--- src/rtl/alu_pkg.sv ---
// alu_pkg: ALU control codes, status bit indices and trap cause codes
package alu_pkg;
  localparam logic [3:0] ALU_ADD = 4'd2;
  localparam logic [3:0] ALU_DIV = 4'd4;
  localparam logic [3:0] ALU_MUL = 4'd5;
  localparam logic [3:0] ALU_SUB = 4'd6;
  localparam logic [3:0] ALU_LW  = 4'd12;
  localparam logic [3:0] ALU_LH  = 4'd13;
  localparam int ST_ZERO    = 7;
  localparam int ST_MUL_OVF = 6;
  localparam int ST_CARRY   = 5;
  localparam int ST_NEG     = 4;
  localparam int ST_ALIGNED = 3;
  localparam int ST_DIV0    = 2;
  localparam logic [7:0] FLAG_MASK = 8'hFC;
  typedef enum logic [2:0] {
    CAUSE_NONE       = 3'd0,
    CAUSE_DIV0       = 3'd1,
    CAUSE_MISALIGN_W = 3'd2,
    CAUSE_MISALIGN_H = 3'd3,
    CAUSE_MUL_OVF    = 3'd4,
    CAUSE_OVF        = 3'd5
  } cause_e;
  typedef enum logic {IDLE, PENDING} state_e;
endpackage

--- src/rtl/alu_trap_prio.sv ---
// alu_trap_prio: fixed-priority trap cause encoder for one ALU operation
module alu_trap_prio
  import alu_pkg::*;
#(
  parameter logic OVF_TRAP_EN = 1'b1,
  parameter logic MUL_TRAP_EN = 1'b1
) (
  input  logic [3:0] control,
  input  logic       div0,
  input  logic       aligned,
  input  logic       mul_ovf,
  input  logic       carry,
  output cause_e     cause
);
  always_comb
    cause = (control == ALU_DIV && div0)                            ? CAUSE_DIV0       :
            (control == ALU_LW && !aligned)                         ? CAUSE_MISALIGN_W :
            (control == ALU_LH && !aligned)                         ? CAUSE_MISALIGN_H :
            (MUL_TRAP_EN && control == ALU_MUL && mul_ovf)          ? CAUSE_MUL_OVF    :
            (OVF_TRAP_EN && (control == ALU_ADD || control == ALU_SUB) && carry) ? CAUSE_OVF :
                                                                      CAUSE_NONE;
endmodule

--- src/rtl/alu_exception_unit.sv ---
// alu_exception_unit: captures ALU traps, holds them until acknowledged, tracks sticky flags
module alu_exception_unit
  import alu_pkg::*;
#(
  parameter logic OVF_TRAP_EN = 1'b1,
  parameter logic MUL_TRAP_EN = 1'b1
) (
  input  logic        clk,
  input  logic        rst,
  input  logic        valid,
  input  logic [3:0]  control,
  input  logic [7:0]  status,
  input  logic [31:0] result,
  input  logic [31:0] pc,
  input  logic        ack,
  input  logic        clr,
  output logic        exc_req,
  output logic [2:0]  exc_cause,
  output logic [31:0] epc,
  output logic [31:0] badaddr,
  output logic        flush,
  output logic        busy,
  output logic [7:0]  flags_q,
  output logic [7:0]  exc_count
);
  state_e state, state_n;
  cause_e cause;
  logic   accept, trap;
  alu_trap_prio #(.OVF_TRAP_EN(OVF_TRAP_EN), .MUL_TRAP_EN(MUL_TRAP_EN)) u_prio (
    .control(control),
    .div0   (status[ST_DIV0]),
    .aligned(status[ST_ALIGNED]),
    .mul_ovf(status[ST_MUL_OVF]),
    .carry  (status[ST_CARRY]),
    .cause  (cause)
  );
  assign accept  = valid && state == IDLE;
  assign trap    = accept && cause != CAUSE_NONE;
  assign exc_req = state == PENDING;
  assign busy    = state == PENDING;
  always_comb begin
    state_n = state;
    state_n = (state == IDLE) ? (trap ? PENDING : IDLE) : (ack ? IDLE : PENDING);
  end
  always_ff @(posedge clk or posedge rst)
    if (rst) state <= IDLE;
    else state <= state_n;
  // Cause/epc/badaddr load only on trap entry so they stay frozen while pending
  always_ff @(posedge clk or posedge rst)
    if (rst) begin
      exc_cause <= 3'd0;
      epc       <= 32'd0;
      badaddr   <= 32'd0;
      flush     <= 1'b0;
      flags_q   <= 8'd0;
      exc_count <= 8'd0;
    end else begin
      flush   <= trap;
      flags_q <= (clr ? 8'd0 : flags_q) | (accept ? (status & FLAG_MASK) : 8'd0);
      if (trap) begin
        exc_cause <= cause;
        epc       <= pc;
        badaddr   <= result;
        if (exc_count != 8'hFF) exc_count <= exc_count + 8'd1;
      end else if (state == PENDING && ack) exc_cause <= 3'd0;
    end
endmodule

--- config.mk ---
export PLATFORM = ihp-sg13g2
export DESIGN_NAME = alu_exception_unit
export DESIGN_NICKNAME = d
export VERILOG_FILES = /design/src/rtl/alu_pkg.sv /design/src/rtl/alu_trap_prio.sv /design/src/rtl/alu_exception_unit.sv
export SDC_FILE = /design/constraint.sdc
export NUM_CORES = 1
export LEC_CHECK = 0
export BUFFER_PORTS_ARGS = -buffer_cell sg13g2_buf_2
export CAP_MARGIN = 20
export CORE_MARGIN = 22
export CORE_UTILIZATION = 50
export CTS_BUF_LIST = sg13g2_buf_8
export DETAILED_ROUTE_END_ITERATION = 7
export PLACE_DENSITY = 0.85
export SETUP_SLACK_MARGIN = 0.5
export SKIP_CTS_REPAIR_TIMING = 1
export SYNTH_ARGS = -nofsm -noshare
export SYNTH_HDL_FRONTEND = slang
export SYNTH_SLANG_ARGS = --single-unit
--- constraint.sdc ---
create_clock -name clk -period 4.5 [get_ports clk]
set_clock_uncertainty 0.2 [all_clocks]
set_input_delay 1.125 -clock clk [delete_from_list [all_inputs] [get_ports clk]]
set_output_delay 1.125 -clock clk [all_outputs]
set_load 0.1 [all_outputs]
--- ihp-sg13g2_excerpts/config.mk ---
# From ihp-sg13g2/config.mk (excerpt)
# The design's config.mk overrides what is set with ?=.
export DONT_USE_CELLS += \
sg13g2_lgcp_1 \
sg13g2_sighold \
sg13g2_slgcp_1 \
sg13g2_dfrbp_2
export MIN_ROUTING_LAYER    ?= Metal2
export MAX_ROUTING_LAYER    ?= Metal5
--- ihp-sg13g2_excerpts/tech.lef ---
# From ihp-sg13g2/lef/sg13g2_tech.lef (excerpt)
LAYER Metal2
  TYPE ROUTING ;
  DIRECTION VERTICAL ;
  PITCH 0.48 ;
  WIDTH 0.20 ;
END Metal2
LAYER Metal3
  TYPE ROUTING ;
  DIRECTION HORIZONTAL ;
  PITCH 0.42 ;
  WIDTH 0.20 ;
END Metal3
LAYER Metal4
  TYPE ROUTING ;
  DIRECTION VERTICAL ;
  PITCH 0.48 ;
  WIDTH 0.20 ;
END Metal4
LAYER Metal5
  TYPE ROUTING ;
  DIRECTION HORIZONTAL ;
  PITCH 0.42 ;
  WIDTH 0.20 ;
END Metal5
# From ihp-sg13g2/lef/sg13g2_stdcell.lef (excerpt)
SITE CoreSite
  CLASS CORE ;
  SIZE 0.48 BY 3.78 ;
END CoreSite
--- ihp-sg13g2_excerpts/setRC.tcl ---
# From ihp-sg13g2/setRC.tcl (excerpt)
# Resistance in kohm and capacitance in pF, per um of wire. Final timing uses extracted values instead.
set_layer_rc -layer Metal2 -resistance 2.53519E-03 -capacitance 1.69121E-04
set_layer_rc -layer Metal3 -resistance 1.54329E-03 -capacitance 1.82832E-04
set_layer_rc -layer Metal4 -resistance 6.31424E-04 -capacitance 1.66454E-04
set_layer_rc -layer Metal5 -resistance 6.84051E-04 -capacitance 8.57431E-05
set_wire_rc -signal -resistance 2.07259E-03 -capacitance 1.73072E-04
set_wire_rc -clock -resistance 2.48603E-03 -capacitance 1.44812E-04
--- ihp-sg13g2_excerpts/cells.lib ---
/* Excerpt of the cell library that the flow read, with its values unchanged. It holds, for a
   selection of cell families, the type with the most total area after synthesis (run 1). It also
   covers part of the worst setup path after layout (run 1). Delay tables are given for some arcs of
   that path. The other tables are samples, cut to their first index points. Other cells, attributes
   and tables are omitted. */
/* ihp-sg13g2/lib/sg13g2_stdcell_typ_1p20V_25C.lib */
library (sg13g2_stdcell_typ_1p20V_25C) {
  delay_model : table_lookup;
  capacitive_load_unit (1,pf);
  leakage_power_unit : "1pW";
  time_unit : "1ns";
  voltage_unit : "1V";
  nom_temperature : 25;
  nom_voltage : 1.2;
  operating_conditions (sg13g2_stdcell_typ_1p20V_25C) {
    process : 1;
    temperature : 25;
    voltage : 1.2;
  }
  lu_table_template (TIMING_DELAY_7x7ds1) {
    variable_1 : input_net_transition;
    variable_2 : total_output_net_capacitance;
  }
  power_lut_template (passive_POWER_7x1ds1) {
    variable_1 : input_transition_time;
  }
  cell (sg13g2_a21o_1) {
    area : 12.7008;
    cell_leakage_power : 158.296;
    pin (X) {
      direction : "output";
      function : "((A1*A2)+B1)";
      max_capacitance : 0.3;
    }
    pin (A1) {
      direction : "input";
      capacitance : 0.00271758;
      rise_capacitance : 0.00270998;
      fall_capacitance : 0.00272519;
    }
    pin (A2) {
      direction : "input";
      capacitance : 0.00280734;
      rise_capacitance : 0.00285139;
      fall_capacitance : 0.00276328;
    }
    pin (B1) {
      direction : "input";
      capacitance : 0.00263163;
      rise_capacitance : 0.00269596;
      fall_capacitance : 0.00256731;
    }
  }
  cell (sg13g2_a21oi_2) {
    area : 14.5152;
    pin (Y) {
      direction : "output";
      function : "!((A1*A2)+B1)";
      max_capacitance : 0.6;
      timing () {
        related_pin : "A2";
        timing_sense : negative_unate;
        timing_type : combinational;
        cell_rise (TIMING_DELAY_7x7ds1) {
          index_1 ("0.0186, 0.0966, 0.174, 0.3294, 0.6408, 1.263, 2.5074");
          index_2 ("0.001, 0.0468, 0.078, 0.1296, 0.216, 0.36, 0.6");
          values ( \
            "0.0509954, 0.185723, 0.276053, 0.425305, 0.674506, 1.09062, 1.78287", \
            "0.0785486, 0.218856, 0.309313, 0.458601, 0.708429, 1.12431, 1.81796", \
            "0.0945351, 0.246691, 0.338073, 0.487466, 0.737381, 1.15398, 1.84574", \
            "0.115043, 0.29586, 0.39299, 0.545452, 0.796008, 1.21197, 1.90491", \
            "0.139365, 0.374467, 0.487033, 0.653668, 0.913164, 1.33236, 2.02566", \
            "0.166534, 0.485578, 0.62723, 0.82579, 1.11708, 1.55978, 2.26214", \
            "0.203125, 0.633946, 0.824522, 1.08217, 1.43557, 1.9471, 2.70491" \
          );
        }
      }
    }
    pin (A1) {
      direction : "input";
      capacitance : 0.00581304;
      rise_capacitance : 0.00575811;
      fall_capacitance : 0.00586796;
    }
    pin (A2) {
      direction : "input";
      capacitance : 0.00608028;
      rise_capacitance : 0.00617136;
      fall_capacitance : 0.0059892;
    }
    pin (B1) {
      direction : "input";
      capacitance : 0.00564011;
      rise_capacitance : 0.00578165;
      fall_capacitance : 0.00549856;
    }
  }
  cell (sg13g2_buf_2) {
    area : 9.072;
    pin (X) {
      direction : "output";
      function : "A";
      max_capacitance : 0.6;
      timing () {
        related_pin : "A";
        timing_sense : positive_unate;
        timing_type : combinational;
        cell_fall (TIMING_DELAY_7x7ds1) {
          index_1 ("0.0186, 0.0966, 0.174, 0.3294, 0.6408, 1.263, 2.5074");
          index_2 ("0.001, 0.0468, 0.078, 0.1296, 0.216, 0.36, 0.6");
          values ( \
            "0.0610477, 0.122568, 0.157706, 0.215185, 0.311077, 0.470558, 0.736255", \
            "0.0973287, 0.160149, 0.195372, 0.252816, 0.348678, 0.508213, 0.773823", \
            "0.121182, 0.185907, 0.221283, 0.278717, 0.374545, 0.533945, 0.799671", \
            "0.154834, 0.224317, 0.259635, 0.317004, 0.4127, 0.572011, 0.837483", \
            "0.200369, 0.278554, 0.314848, 0.371552, 0.466412, 0.625818, 0.890958", \
            "0.25536, 0.348347, 0.386094, 0.442896, 0.537948, 0.696205, 0.961124", \
            "0.323575, 0.436744, 0.478766, 0.539276, 0.635419, 0.794093, 1.05872" \
          );
        }
      }
    }
    pin (A) {
      direction : "input";
      capacitance : 0.00261926;
      rise_capacitance : 0.002663;
      fall_capacitance : 0.00257552;
    }
  }
  cell (sg13g2_buf_8) {
    area : 23.5872;
    cell_leakage_power : 692.69;
    pin (X) {
      direction : "output";
      function : "A";
      max_capacitance : 2.4;
    }
    pin (A) {
      direction : "input";
      capacitance : 0.00856578;
      rise_capacitance : 0.00870885;
      fall_capacitance : 0.00842272;
    }
  }
  cell (sg13g2_dfrbpq_1) {
    area : 48.9888;
    cell_leakage_power : 510.516;
    pin (Q) {
      direction : "output";
      function : "IQ";
      max_capacitance : 0.3;
    }
    pin (CLK) {
      direction : "input";
      capacitance : 0.00276968;
      rise_capacitance : 0.00296935;
      fall_capacitance : 0.00253673;
      internal_power () {
        rise_power (passive_POWER_7x1ds1) {
          index_1 ("0.0186, 0.0966, 0.174");
          values ( \
            "0.0110468, 0.0106605, 0.0106869" \
          );
        }
      }
    }
    pin (D) {
      direction : "input";
      capacitance : 0.00141962;
      rise_capacitance : 0.00140953;
      fall_capacitance : 0.00142972;
    }
    pin (RESET_B) {
      direction : "input";
      capacitance : 0.00508666;
      rise_capacitance : 0.00509659;
      fall_capacitance : 0.00507838;
    }
    ff (IQ,IQN) {
      clear : "RESET_B'";
      clocked_on : "CLK";
      next_state : "D";
    }
  }
  cell (sg13g2_mux2_1) {
    area : 18.144;
    cell_leakage_power : 246.339;
    pin (X) {
      direction : "output";
      function : "(!S*A0)+(S*A1)";
      max_capacitance : 0.3;
    }
    pin (A0) {
      direction : "input";
      capacitance : 0.00278055;
      rise_capacitance : 0.00282301;
      fall_capacitance : 0.00273808;
    }
    pin (A1) {
      direction : "input";
      capacitance : 0.00288461;
      rise_capacitance : 0.0029269;
      fall_capacitance : 0.00284232;
    }
    pin (S) {
      direction : "input";
      capacitance : 0.00505031;
      rise_capacitance : 0.00509659;
      fall_capacitance : 0.00500403;
    }
  }
  cell (sg13g2_nand2b_1) {
    area : 9.072;
    cell_leakage_power : 128.618;
    pin (Y) {
      direction : "output";
      function : "!(!A_N*B)";
      max_capacitance : 0.3;
      timing () {
        related_pin : "A_N";
        timing_sense : positive_unate;
        timing_type : combinational;
        cell_fall (TIMING_DELAY_7x7ds1) {
          index_1 ("0.0186, 0.0966, 0.174, 0.3294, 0.6408, 1.263, 2.5074");
          index_2 ("0.001, 0.0234, 0.039, 0.0648, 0.108, 0.18, 0.3");
          values ( \
            "0.0626503, 0.158686, 0.222765, 0.32854, 0.505194, 0.799829, 1.29049", \
            "0.0948581, 0.191487, 0.25572, 0.361616, 0.538731, 0.83314, 1.32399", \
            "0.11484, 0.211766, 0.276001, 0.381948, 0.558875, 0.853438, 1.34449", \
            "0.142651, 0.240671, 0.305152, 0.411212, 0.588038, 0.882696, 1.37386", \
            "0.179495, 0.280579, 0.34457, 0.450354, 0.627321, 0.922105, 1.41301", \
            "0.224471, 0.333789, 0.397423, 0.502937, 0.67897, 0.973889, 1.46451", \
            "0.27708, 0.403655, 0.467955, 0.573956, 0.750569, 1.04411, 1.53455" \
          );
        }
      }
    }
    pin (A_N) {
      direction : "input";
      capacitance : 0.00224218;
      rise_capacitance : 0.0022721;
      fall_capacitance : 0.00221226;
    }
    pin (B) {
      direction : "input";
      capacitance : 0.00302537;
      rise_capacitance : 0.00314371;
      fall_capacitance : 0.00290704;
    }
  }
}
# --- Cells and area after synthesis (run 1), for the excerpt's cell types ---
synth_cells_by_type:
  columns: ["cell_type", "count", "total_area_um2"]
  rows:
  - ["dfrbpq_1", 83, 4066.1]
  - ["mux2_1", 65, 1179.4]
  - ["buf_8", 7, 165.1]
  - ["a21o_1", 6, 76.2]
  - ["nand2b_1", 6, 54.4]
  - ["a21oi_2", 1, 14.5]
  - ["buf_2", 1, 9.1]
  - ["types not in the excerpt (20)", 51, 482.4]
  - ["all cells", 220, 6047.2]

# --- Slew, load and delay along the final worst setup path (run 1) ---
# With extracted wires. A load is pins plus wire; the timer also models wire resistance, so a delay can differ from the table's value at that load.
layout_launch:
  path_kind: "input to register"
  port_arrival_ns: 1.1250
layout_arcs:
  columns: ["cell_type", "arc", "edges", "wire_delay_in_ns", "input_transition_ns", "load_pF", "cell_delay_ns"]
  rows:
  - ["buf_2", "A to X", "fall to fall", 0.0001, 0.0001, 0.0158, 0.0721]
  - ["nand2b_1", "A_N to Y", "fall to fall", 0.0002, 0.0356, 0.0127, 0.1199]
  - ["a21o_1", "B1 to X", "fall to fall", 0.0002, 0.0846, 0.0077, 0.1369]
  - ["a21oi_2", "A2 to Y", "fall to rise", 0.0001, 0.0403, 0.0402, 0.1749]
  - ["buf_1", "A to X", "rise to rise", 0.0007, 0.1910, 0.0260, 0.1812]
  - ["buf_1", "A to X", "rise to rise", 0.0003, 0.1126, 0.0448, 0.2130]
  - ["buf_1", "A to X", "rise to rise", 0.0004, 0.1874, 0.0294, 0.1902]
  - ["buf_1", "A to X", "rise to rise", 0.0002, 0.1264, 0.0307, 0.1777]
  - ["mux2_1", "S to X", "rise to fall", 0.0002, 0.1312, 0.0032, 0.1879]
layout_path_end:
  t_arrival_ns: 2.5812
  required_ns: 4.4059
  path_slack_ns: 1.8247

==> summary.md, run 1 <==
| Metric | Value |
|---|---|
| Failing checks | `max-fanout violations` |
| Slowest stage cell, crit path | `buf_1` |
| Inst Count DP | `396` |
| PD cells | `355 mW/mm^2` |
| Cell variety after synth | `27` |
| NumNets Final | `496` |
| Hold Path Class | `register to register` |
| Syn Area/Cell | `27.5 sq um` |
| Synthesized instance count | `220` |
| Simple logic cell fraction of the synthesized area | `0.0465` |
| Non-Filler Instances | `426` |
| Vias in the first global route | `2588` |
| Vias | `2307` |
| Crit start category | `input pin` |
| CTS Buf Count | `17` |
| Pwr Total | `2.83 mW` |
| Placer congestion estimate | `0.600` |
| Initial antenna violation count | `0` |
| DP Wirelength | `11200 microns` |
| Die Wd | `154 microns` |
| Setup WS post-layout | `1.82 ns` |
| Core footprint | `0.0116 sq mm` |
| Die Ht | `154 microns` |
| Critical-path maximum fanout | `7` |
| Synth top area cells | `dfrbpq_1 (67%), mux2_1 (20%), buf_8 (2.7%)` |
| Crit Path Category | `input pin to register` |
| Final hold violation count | `0` |
| Skew-Pair Late Insertion Delay | `0.22 ns` |
| Largest net degree at the start of global routing | `17` |
| Seq/Total Area, Yosys | `0.672` |
| RSZ-0062 raised after global routing | `no` |
| Yosys reg bits | `83` |
| Post-Route WL | `13400 microns` |
| Design Area, Final | `0.00797 sq mm` |
| FF-to-FF setup slack | `2.66 ns` |
| Ys Warns | `1` |
| WHS | `0.101 ns` |
| Full die area | `0.0237 sq mm` |
| Leak | `287 nW` |
| Cell Chain, Critical Path | `buf_2 -> nand2b_1 -> a21o_1 -> a21oi_2 -> buf_1 -> buf_1 -> buf_1 -> buf_1 -> mux2_1` |
| Status | `finished with violations` |
| XOR/XNOR share of the synthesized area | `0.00720` |
| CP most frequent cell | `buf_1` |
| Drt wl/cell | `31.5 microns` |
| DRC Markers | `0` |
| Share of post-route cells with drive strength above 1 | `0.427` |
| Setup Viol. Count Final | `0` |
| Crit path largest cell delay | `0.21 ns` |
| Critical path endpoint category | `register` |
| Crit share post-route | `0.595` |
| Max Transition Viols Final | `0` |
| Setup slack at placement | `1.59 ns` |
| Worst vdd ir | `0.00292 V` |
| Iteration-0 DRC Markers | `118` |
| First-pass GRT wire length | `19400 microns` |
| N_diodes | `0` |
| Max-fanout violation count | `1` |
| GRT overflow | `0` |
| Tapcell count | `0` |
| Final antenna-violating net count | `0` |
| Htree depth | `4` |
| Max Freq | `0.374 GHz` |
| 1st-pass router iterations | `4` |
| Setup_tns | `0 ns` |
| Port bufs | `162` |
| Maxcap violations | `0` |
| Clock sink total | `83` |
| Area share of the largest cell type after synthesis | `0.672` |
| Worst Path Required | `4.41 ns` |
| CP arrival | `2.58 ns` |
| I/O pin count | `167` |
| Fin util | `0.688` |
| Root buf cell | `buf_8` |
| Leading area contributor after synthesis | `dfrbpq_1` |
| Via-to-Cell Ratio | `5.42` |
| Most frequent cells in the layout | `buf_2 (162), dfrbpq_1 (83), mux2_1 (65), buf_1 (24), inv_1 (21)` |
| P&R area growth vs syn | `31.9%` |
| Tot GR Track Use | `0.0765` |
| Mux cell area share after synthesis | `0.198` |
| Min Tclk post-route | `2.68 ns` |
| Placed Area | `0.00750 sq mm` |
| Most common cell after layout, fill and taps aside | `buf_2` |
| CTS Buffer Depth | `2` |
| Rel. slew slack | `0.888` |
| Initial Util | `0.522` |
| CTS tree | `built` |
| Row count | `28` |
| Largest family of logic cells by synthesized area | `multiplexers` |
| Clock slew at reported path FFs | `0.03 ns` |
| Compound-Gate Fraction of Synth Area | `0.0348` |
| Measured slew at the worst slew-check pin | `0.281 ns` |
| Cell area after synthesis | `0.00605 sq mm` |
## worst paths after layout
| path | end | from | cells past startpoint |
|---|---|---|---|
| worst max-delay path | badaddr[24]$_DFFE_PP0P_ | control[1] | 9 |
| worst min-delay path | exc_count[4]$_DFFE_PP0P_ | exc_count[4]$_DFFE_PP0P_ | 2 |
| worst max register to register | badaddr[24]$_DFFE_PP0P_ | busy$_DFF_PP0_ | 7 |
| worst min register to register | exc_count[4]$_DFFE_PP0P_ | exc_count[4]$_DFFE_PP0P_ | 2 |
| max in group asynchronous | epc[30]$_DFFE_PP0P_ | rst | 5 |
| min in group asynchronous | badaddr[31]$_DFFE_PP0P_ | rst | 2 |
## flip-flops by register name, summed over array words and instances, names as in the netlist
name and flops:
exc_cause 3, badaddr 32, flush 1, exc_count 8, epc 32, busy 1
flags_q 6
## critical path, delay by kind of cell
| kind | cells | cell delay [ns] |
|---|---|---|
| AND/OR/NAND/NOR | 1 | 0.12 |
| multiplexers | 1 | 0.19 |
| buffers and inverters | 5 | 0.83 |
| AO/OA/AOI/OAI | 2 | 0.31 |
## layout make-up
| cell class | instances | area (sq um) |
|---|---|---|
| clock buffers | 17 | 401 |
| flip-flops and latches | 83 | 4070 |
| repair buffers | 186 | 1640 |
| tie cells | 2 | 14.5 |
| multi-input cells | 117 | 1730 |
| fillers | 514 | 3610 |
| inverters | 8 | 43.5 |
| clock inverters | 13 | 70.8 |
## power breakdown
part | total [mW] | internal, mW | switching, mW
Combinational | 1.03 | 0.219 | 0.807
Clock | 0.477 | 0.283 | 0.194
Sequential | 1.33 | 1.26 | 0.0709
## cells by family (layout without fill, tap and decap cells)
kind of cell	after synthesis	after routing
flip-flops	83	83
multiplexers	66	66
AND/OR/NAND/NOR	29	29
AO/OA/AOI/OAI	19	19
buffers and inverters	19	224
XOR/XNOR	3	3
other	1	2
## per-layer routing
layer / vias up / wire length, microns / GRT usage
Metal5: - / 0 / 0
Metal3: 10 / 5630 / 0.112
Metal1: 1234 / - / -
Metal4: 0 / 66 / 0
Metal2: 1063 / 7710 / 0.206
## Yosys cell counts
library cell / instances
a21o_1: 6
a21oi_1: 6
a21oi_2: 1
a22oi_1: 6
and2_1: 2
and2_2: 1
and3_1: 1
and4_1: 2
buf_1: 3
buf_2: 1
buf_8: 7
dfrbpq_1: 83
inv_1: 8
mux2_1: 65
mux2_2: 1
nand2_1: 4
nand2b_1: 6
nand3_1: 1
nand3b_1: 2
nand4_1: 3
nor2_1: 2
nor2b_1: 3
nor3_1: 1
or2_1: 1
tielo: 1
xnor2_1: 2
xor2_1: 1
Note: power is estimated with default switching activity, not from simulation.
==> inputs of run 2 (changes only) <==
--- a/config.mk
+++ b/config.mk
@@ -8,10 +8,10 @@
 export BUFFER_PORTS_ARGS = -buffer_cell sg13g2_buf_2
 export CAP_MARGIN = 20
 export CORE_MARGIN = 22
-export CORE_UTILIZATION = 50
+export CORE_UTILIZATION = 44
 export CTS_BUF_LIST = sg13g2_buf_8
 export DETAILED_ROUTE_END_ITERATION = 7
-export PLACE_DENSITY = 0.85
+export PLACE_DENSITY = 0.79
 export SETUP_SLACK_MARGIN = 0.5
 export SKIP_CTS_REPAIR_TIMING = 1
 export SYNTH_ARGS = -nofsm -noshare
==> constraint.sdc (replaced) <==
create_clock -name clk -period 2.2 [get_ports clk]
set_clock_uncertainty 0.2 [all_clocks]
set_input_delay 0.55 -clock clk [delete_from_list [all_inputs] [get_ports clk]]
set_output_delay 0.55 -clock clk [all_outputs]
set_load 0.1 [all_outputs]
==> summary.md, run 2 (same netlist as run 1, synthesis figures left out) <==
| Metric | Value |
|---|---|
| Clock slew at reported path FFs | `0.03 ns (about the same)` |
| Initial antenna violation count | `0 (unchanged)` |
| Rel. slew slack | `0.871 (-0.0166)` |
| CTS Buffer Depth | `2 (unchanged)` |
| Share of post-route cells with drive strength above 1 | `0.442 (+0.0152)` |
| CTS Buf Count | `17 (unchanged)` |
| Skew-Pair Late Insertion Delay | `0.22 ns (about the same)` |
| Port bufs | `162 (unchanged)` |
| PD cells | `714 mW/mm^2 (+100%)` |
| DRC Markers | `0 (unchanged)` |
| Maxcap violations | `0 (unchanged)` |
| Pwr Total | `5.79 mW (+100%)` |
| Die Ht | `161 microns (+4.7%)` |
| Core footprint | `0.0133 sq mm (+15%)` |
| Placed Area | `0.00757 sq mm (+0.94%)` |
| Final antenna-violating net count | `0 (unchanged)` |
| Post-Route WL | `13600 microns (+1.5%)` |
| Critical path endpoint category | `register` |
| Crit start category | `input pin` |
| Most frequent cells in the layout | `buf_2 (166), dfrbpq_1 (83), mux2_1 (65), buf_1 (23), buf_8 (21)` |
| Vias | `2356 (+2.1%)` |
| Max-fanout violation count | `1 (unchanged)` |
| Tapcell count | `0 (unchanged)` |
| Initial Util | `0.455 (-0.0668)` |
| Iteration-0 DRC Markers | `100 (-15%)` |
| Full die area | `0.0260 sq mm (+9.7%)` |
| Cell Chain, Critical Path | `buf_2 -> nand3b_1 -> a21o_1 -> a21oi_2 -> buf_8 -> buf_1 -> mux2_1` |
| Setup Viol. Count Final | `0 (unchanged)` |
| NumNets Final | `504 (+1.6%)` |
| Tot GR Track Use | `0.0711 (-0.00540)` |
| Via-to-Cell Ratio | `5.43 (+0.24%)` |
| Max Transition Viols Final | `0 (unchanged)` |
| Max Freq | `0.606 GHz` |
| N_diodes | `0 (unchanged)` |
| Root buf cell | `buf_8` |
| Crit Path Category | `input pin to register` |
| Design Area, Final | `0.00811 sq mm (+1.8%)` |
| RSZ-0062 raised after global routing | `no` |
| First-pass GRT wire length | `19900 microns (+2.5%)` |
| Min Tclk post-route | `1.65 ns` |
| 1st-pass router iterations | `4 (unchanged)` |
| CTS tree | `built` |
| P&R area growth vs syn | `34.2%` |
| WHS | `0.110 ns (+0.00865 ns)` |
| Metal4 Wirelength | `56 microns (-15%)` |
| DP Wirelength | `11100 microns (-1.1%)` |
| Wire length on Metal3 | `6130 microns (+8.7%)` |
| Most common cell after layout, fill and taps aside | `buf_2` |
| Crit path largest cell delay | `0.22 ns (about the same)` |
| Setup slack at placement | `0.223 ns (-1.37 ns)` |
| Leak | `386 nW (+34%)` |
| GRT overflow | `0 (unchanged)` |
| Measured slew at the worst slew-check pin | `0.323 ns (+0.0417 ns)` |
| CP arrival | `1.56 ns (-1.02 ns)` |
| CP Buf/Inv Count | `3 (-2)` |
| Worst Path Required | `2.11 ns (-2.30 ns)` |
| I/O pin count | `167 (unchanged)` |
| Largest net degree at the start of global routing | `17 (unchanged)` |
| Metal2 WL | `7430 microns (-3.6%)` |
| Die Wd | `161 microns (+4.7%)` |
| Htree depth | `4 (unchanged)` |
| Critical-path maximum fanout | `8 (+1)` |
| Top Registers | `badaddr: 32 flops, epc: 32 flops, exc_count: 8 flops` |
| Clock sink total | `83 (unchanged)` |
| Final hold violation count | `0 (unchanged)` |
| Setup WS post-layout | `0.549 ns (-1.28 ns)` |
| Failing checks | `max-fanout violations` |
| Setup_tns | `0 ns (unchanged)` |
| Slowest stage cell, crit path | `mux2_1` |
| Fillers | `659 (+28%)` |
| Critical path's top delay family | `buffers and inverters` |
| Status | `finished with violations` |
| Drt wl/cell | `31.4 microns (-0.35%)` |
| Crit share post-route | `0.750` |
| Hold Path Class | `register to register` |
| Row count | `30 (+7.1%)` |
| Vias in the first global route | `2583 (-0.19%)` |
| Placer congestion estimate | `0.609 (+1.4%)` |
| Worst vdd ir | `0.00617 V (+110%)` |
run 2: through the flow:
stage | cells | utilization
3_3_place_gp | 399 | 0.570
5_1_grt | 434 | 0.611
3_5_place_dp | 399 | 0.570
6_report | 434 | 0.611
2_1_floorplan | 221 | -
4_1_cts | 429 | 0.606
run 2: final timing paths:
path,from,end,slack [ns],cells past startpoint
worst max-delay path,control[1],epc[24]$_DFFE_PP0P_,0.55,7
worst min-delay path,exc_count[4]$_DFFE_PP0P_,exc_count[4]$_DFFE_PP0P_,0.11,2
worst max register to register,exc_count[1]$_DFFE_PP0P_,exc_count[0]$_DFFE_PP0P_,0.72,5
worst min register to register,exc_count[4]$_DFFE_PP0P_,exc_count[4]$_DFFE_PP0P_,0.11,2
max in group asynchronous,rst,badaddr[21]$_DFFE_PP0P_,0.94,4
min in group asynchronous,rst,badaddr[20]$_DFFE_PP0P_,0.37,2
run 2: cell type report:
type	instances	area, sq um	area share
Timing Repair Buffer	194	1780	0.220
Clock inverter	13	70.8	0.00872
Tie cell	2	14.5	0.00179
Inverter	8	45.4	0.00559
Multi-Input combinational cell	117	1730	0.214
Clock buffer	17	401	0.0494
Sequential cell	83	4070	0.501
run 2: tightest hold or removal path: stages (launching register included):
cell      delay (ns)
dfrbpq_1        0.19
a21oi_1         0.05
a21oi_1         0.03
run 2: per-layer routing:
layer,track usage,share of wire
Metal5,0,0
Metal4,0,0.0041
Metal2,0.179,0.55
Metal3,0.113,0.45
run 2: power breakdown:
| part | internal [mW] | switching (mW) |
|---|---|---|
| Clock | 0.580 | 0.394 |
| Combinational | 0.457 | 1.65 |
| Sequential | 2.57 | 0.143 |
| Total | 3.61 | 2.19 |
==> inputs of run 3 (changes only) <==
--- a/config.mk
+++ b/config.mk
@@ -5,10 +5,11 @@
 export SDC_FILE = /design/constraint.sdc
 export NUM_CORES = 1
 export LEC_CHECK = 0
+export ABC_AREA = 1
 export BUFFER_PORTS_ARGS = -buffer_cell sg13g2_buf_2
 export CAP_MARGIN = 20
 export CORE_MARGIN = 22
-export CORE_UTILIZATION = 44
+export CORE_UTILIZATION = 45
 export CTS_BUF_LIST = sg13g2_buf_8
 export DETAILED_ROUTE_END_ITERATION = 7
 export PLACE_DENSITY = 0.79
==> constraint.sdc (replaced) <==
create_clock -name clk -period 1.4 [get_ports clk]
set_clock_uncertainty 0.2 [all_clocks]
set_input_delay 0.35 -clock clk [delete_from_list [all_inputs] [get_ports clk]]
set_output_delay 0.35 -clock clk [all_outputs]
set_load 0.1 [all_outputs]
==> summary.md, run 3 <==
| Metric | Value |
|---|---|
| Status | `finished with violations` |
| Failing checks | `max-fanout violations` |
| Fillers | `326 (-51%)` |
| Setup WS post-layout | `0.0131 ns (-0.536 ns)` |
| Largest net degree at the start of global routing | `17 (unchanged)` |
| CP arrival | `1.28 ns (-0.28 ns)` |
| Cell Chain, Critical Path | `buf_16 -> inv_8 -> nor2_2 -> nand3_1 -> nand3_1 -> nand2_2 -> nand2_2 -> buf_8 -> buf_1 -> buf_8 -> nand3_1 -> nand2_1` |
| Hold Path Class | `input pin to register` |
| Fin util | `0.890 (+0.279)` |
| Via-to-Cell Ratio | `5.63 (+3.7%)` |
| Port bufs | `162 (unchanged)` |
| Tot GR Track Use | `0.0759 (+0.00479)` |
| Syn Area/Cell | `17.1 sq um (-38%)` |
| Synthesized instance count | `383 (+74%)` |
| Placer congestion estimate | `0.599 (-1.5%)` |
| Root buf cell | `buf_8` |
| DP Wirelength | `12500 microns (+13%)` |
| Max Transition Viols Final | `0 (unchanged)` |
| Clock sink total | `83 (unchanged)` |
| Count leader, synth | `nand2_1` |
| Final antenna-violating net count | `0 (unchanged)` |
| N_diodes | `0 (unchanged)` |
| Row count | `31 (+3.3%)` |
| 1st-pass router iterations | `4 (unchanged)` |
| Maxcap violations | `0 (unchanged)` |
| CP most frequent cell | `nand3_1` |
| Logic pwr share | `0.436 (+0.072)` |
| Die Ht | `165 microns (+2.1%)` |
| Initial Util | `0.465 (+0.00970)` |
| Tapcell count | `0 (unchanged)` |
| PD cells | `864 mW/mm^2 (+21%)` |
| Setup Viol. Count Final | `0 (unchanged)` |
| Synth top area cells | `dfrbpq_1 (62%), nand2_1 (10%), o21ai_1 (9.9%)` |
| Area share of the largest cell type after synthesis | `0.622 (-0.0506)` |
| R2R depth | `8 (+3)` |
| Most frequent cells in the layout | `buf_2 (98), inv_1 (87), dfrbpq_2 (83), buf_1 (74), o21ai_1 (71)` |
| Worst Path Required | `1.30 ns (-0.81 ns)` |
| Seq pwr share | `0.418 (-0.050)` |
| Drt wl/cell | `32.4 microns (+3.4%)` |
| RSZ-0062 raised after global routing | `yes` |
| FF-to-FF setup slack | `0.08 ns (-0.64 ns)` |
| GRT overflow | `0 (unchanged)` |
| Crit start category | `input pin` |
| Ys Warns | `1 (unchanged)` |
| Htree depth | `4 (unchanged)` |
| Switching share of power | `0.350 (-0.0272)` |
| Critical Path Source | `control[2]` |
| Most common cell after layout, fill and taps aside | `buf_2` |
| Vias in the first global route | `3330 (+29%)` |
| Crit Path Category | `input pin to register` |
| Crit share post-route | `0.991` |
| Max-fanout violation count | `1 (unchanged)` |
| Cell area after synthesis | `0.00654 sq mm (+8.1%)` |
| Worst reg2reg path endpoint | `exc_count[5]$_DFFE_PP0P_` |
| Pwr Total | `10.8 mW (+87%)` |
| Core footprint | `0.0141 sq mm (+5.9%)` |
| NumNets Final | `751 (+49%)` |
| Min Tclk post-route | `1.39 ns` |
| Seq/Total Area, Yosys | `0.622 (-0.0506)` |
| Initial antenna violation count | `0 (unchanged)` |
| Multi-input logic area | `0.00190 sq mm (+9.6%)` |
| First-pass GRT wire length | `22500 microns (+13%)` |
| R2R Path Start | `busy$_DFF_PP0_` |
| Share of post-route cells with drive strength above 1 | `0.543 (+0.101)` |
| Measured slew at the worst slew-check pin | `0.166 ns (-0.156 ns)` |
| Slowest stage cell, crit path | `nand3_1` |
| P_int | `7.02 mW (+95%)` |
| Post-Route WL | `22100 microns (+62%)` |
| Crit path largest cell delay | `0.12 ns (-0.10 ns)` |
| Yosys reg bits | `83 (unchanged)` |
| Full die area | `0.0271 sq mm (+4.1%)` |
| Top FF cell, synth | `dfrbpq_1` |
| Switching pwr | `3.78 mW (+73%)` |
| DRC Markers | `0 (unchanged)` |
| Rel. slew slack | `0.934 (+0.0623)` |
| Die Wd | `165 microns (+2.1%)` |
| Skew-Pair Late Insertion Delay | `0.22 ns (about the same)` |
| CP Buf/Inv Count | `5 (+2)` |
| Clock slew at reported path FFs | `0.03 ns (about the same)` |
| FF+latch area | `0.00422 sq mm (+3.7%)` |
| Clk network pwr share | `0.147 (-0.021)` |
| Critical path's top delay family | `simple AND/OR/NAND/NOR gates` |
| Leak | `300 nW (-22%)` |
| Critical path endpoint category | `register` |
| Leading area contributor after synthesis | `dfrbpq_1` |
| P&R area growth vs syn | `91.4%` |
| Iteration-0 DRC Markers | `299 (+200%)` |
| Max Freq | `0.721 GHz` |
| Vias | `3835 (+63%)` |
| CTS Buf Count | `17 (unchanged)` |
| Critical-path maximum fanout | `8 (unchanged)` |
| Instance count on the critical path | `12 (+5)` |
| Worst vdd ir | `0.0108 V (+75%)` |
| Post-synth top cells | `nand2_1 (93), dfrbpq_1 (83), inv_1 (76)` |
| I/O pin count | `167 (unchanged)` |
| Top Registers | `badaddr: 32 flops, epc: 32 flops, exc_count: 8 flops` |
| CTS Buffer Depth | `2 (unchanged)` |
| Final hold violation count | `0 (unchanged)` |
| Setup slack at placement | `-0.262 ns (-0.485 ns)` |
| Cell variety after synth | `22 (-19%)` |
| CTS tree | `built` |
| CP endpoint | `exc_count[5]$_DFFE_PP0P_` |
==> run 3: cell types whose count changed in the layout (fill, tap and decap cells not counted), moves of 6 or more <==
cell,delta
nand2_1,+41
o21ai_1,+71
buf_1,+51
buf_8,+47
mux2_1,-65
inv_1,+67
dfrbpq_2,+83
nand3_1,+12
buf_16,+62
dfrbpq_1,-83
nand2_2,+50
a22oi_1,-6
buf_2,-68
==> run 3: cell families after synthesis <==
group	share of synthesized area
DFF	0.622
buffers and inverters	0.116
other	0.00111
xor gates and xnor gates	0.00888
AOI/OAI and AO/OA	0.102
and+or+nand+nor	0.151
==> run 3: worst min-delay path by stage <==
| stage | start | endpoint | slack, ns | cells past startpoint |
|---|---|---|---|---|
| finish | pc[15] | epc[15]$_DFFE_PP0P_ | 0.09 | 3 |
| global route | pc[25] | epc[25]$_DFFE_PP0P_ | 0.07 | 3 |
| CTS | pc[4] | epc[4]$_DFFE_PP0P_ | 0.07 | 3 |
| detailed placement | flags_q[6]$_DFF_PP0_ | flags_q[6]$_DFF_PP0_ | 0.09 | 2 |
| global placement | flags_q[2]$_DFF_PP0_ | flags_q[2]$_DFF_PP0_ | 0.08 | 2 |
| floorplan | clr | flags_q[2]$_DFF_PP0_ | 0.23 | 1 |
==> run 3: per-layer routing <==
layer | GRT usage | wire length, microns | share of wire | up-vias
Metal1 | - | - | - | 1834
Metal2 | 0.185 | 12600 | 0.57 | 1880
Metal3 | 0.126 | 8760 | 0.40 | 121
Metal4 | 0 | 756 | 0.034 | 0
Metal5 | 0 | 0 | 0 | -
==> run 3: worst register-to-register path: stages (launching register included) <==
cell      delay, ns
dfrbpq_2       0.20
nor2b_2        0.08
nand4_1        0.17
nand2_2        0.08
buf_8          0.12
buf_1          0.11
buf_8          0.08
nand3_1        0.09
nand2_1        0.07
==> run 3: metrics by stage <==
stage / cells / area [sq um] / setup TNS, ns / hold slack (ns)
3_5_place_dp: 594 / 8480 / -15.92 / 0.0873
6_report: 681 / 12500 / 0 / 0.0855
5_1_grt: 681 / 12500 / -0.0422 / 0.0678
2_1_floorplan: 384 / 6820 / -0.0746 / 0.231
4_1_cts: 624 / 8960 / -0.204 / 0.0722
3_3_place_gp: 594 / 8480 / -12.51 / 0.0834
==> run 3: layout make-up <==
type / instances / area share
clock inverters: 13 / 0.00565
multi-input cells: 203 / 0.152
clock buffers: 17 / 0.0320
inverters: 76 / 0.0351
repair buffers: 287 / 0.437
tie cells: 2 / 0.00116
flip-flops and latches: 83 / 0.337
==> run 3: power by group through the flow <==
stage / sequential (mW) / combinational [mW] / clock [mW]
detailed placement: 4.30 / 3.07 / 0
CTS: 4.28 / 3.08 / 1.57
finish: 4.52 / 4.71 / 1.58
global placement: 4.27 / 3.04 / 0
floorplan: 6.23 / 0.449 / 0
global route: 4.55 / 4.85 / 1.70
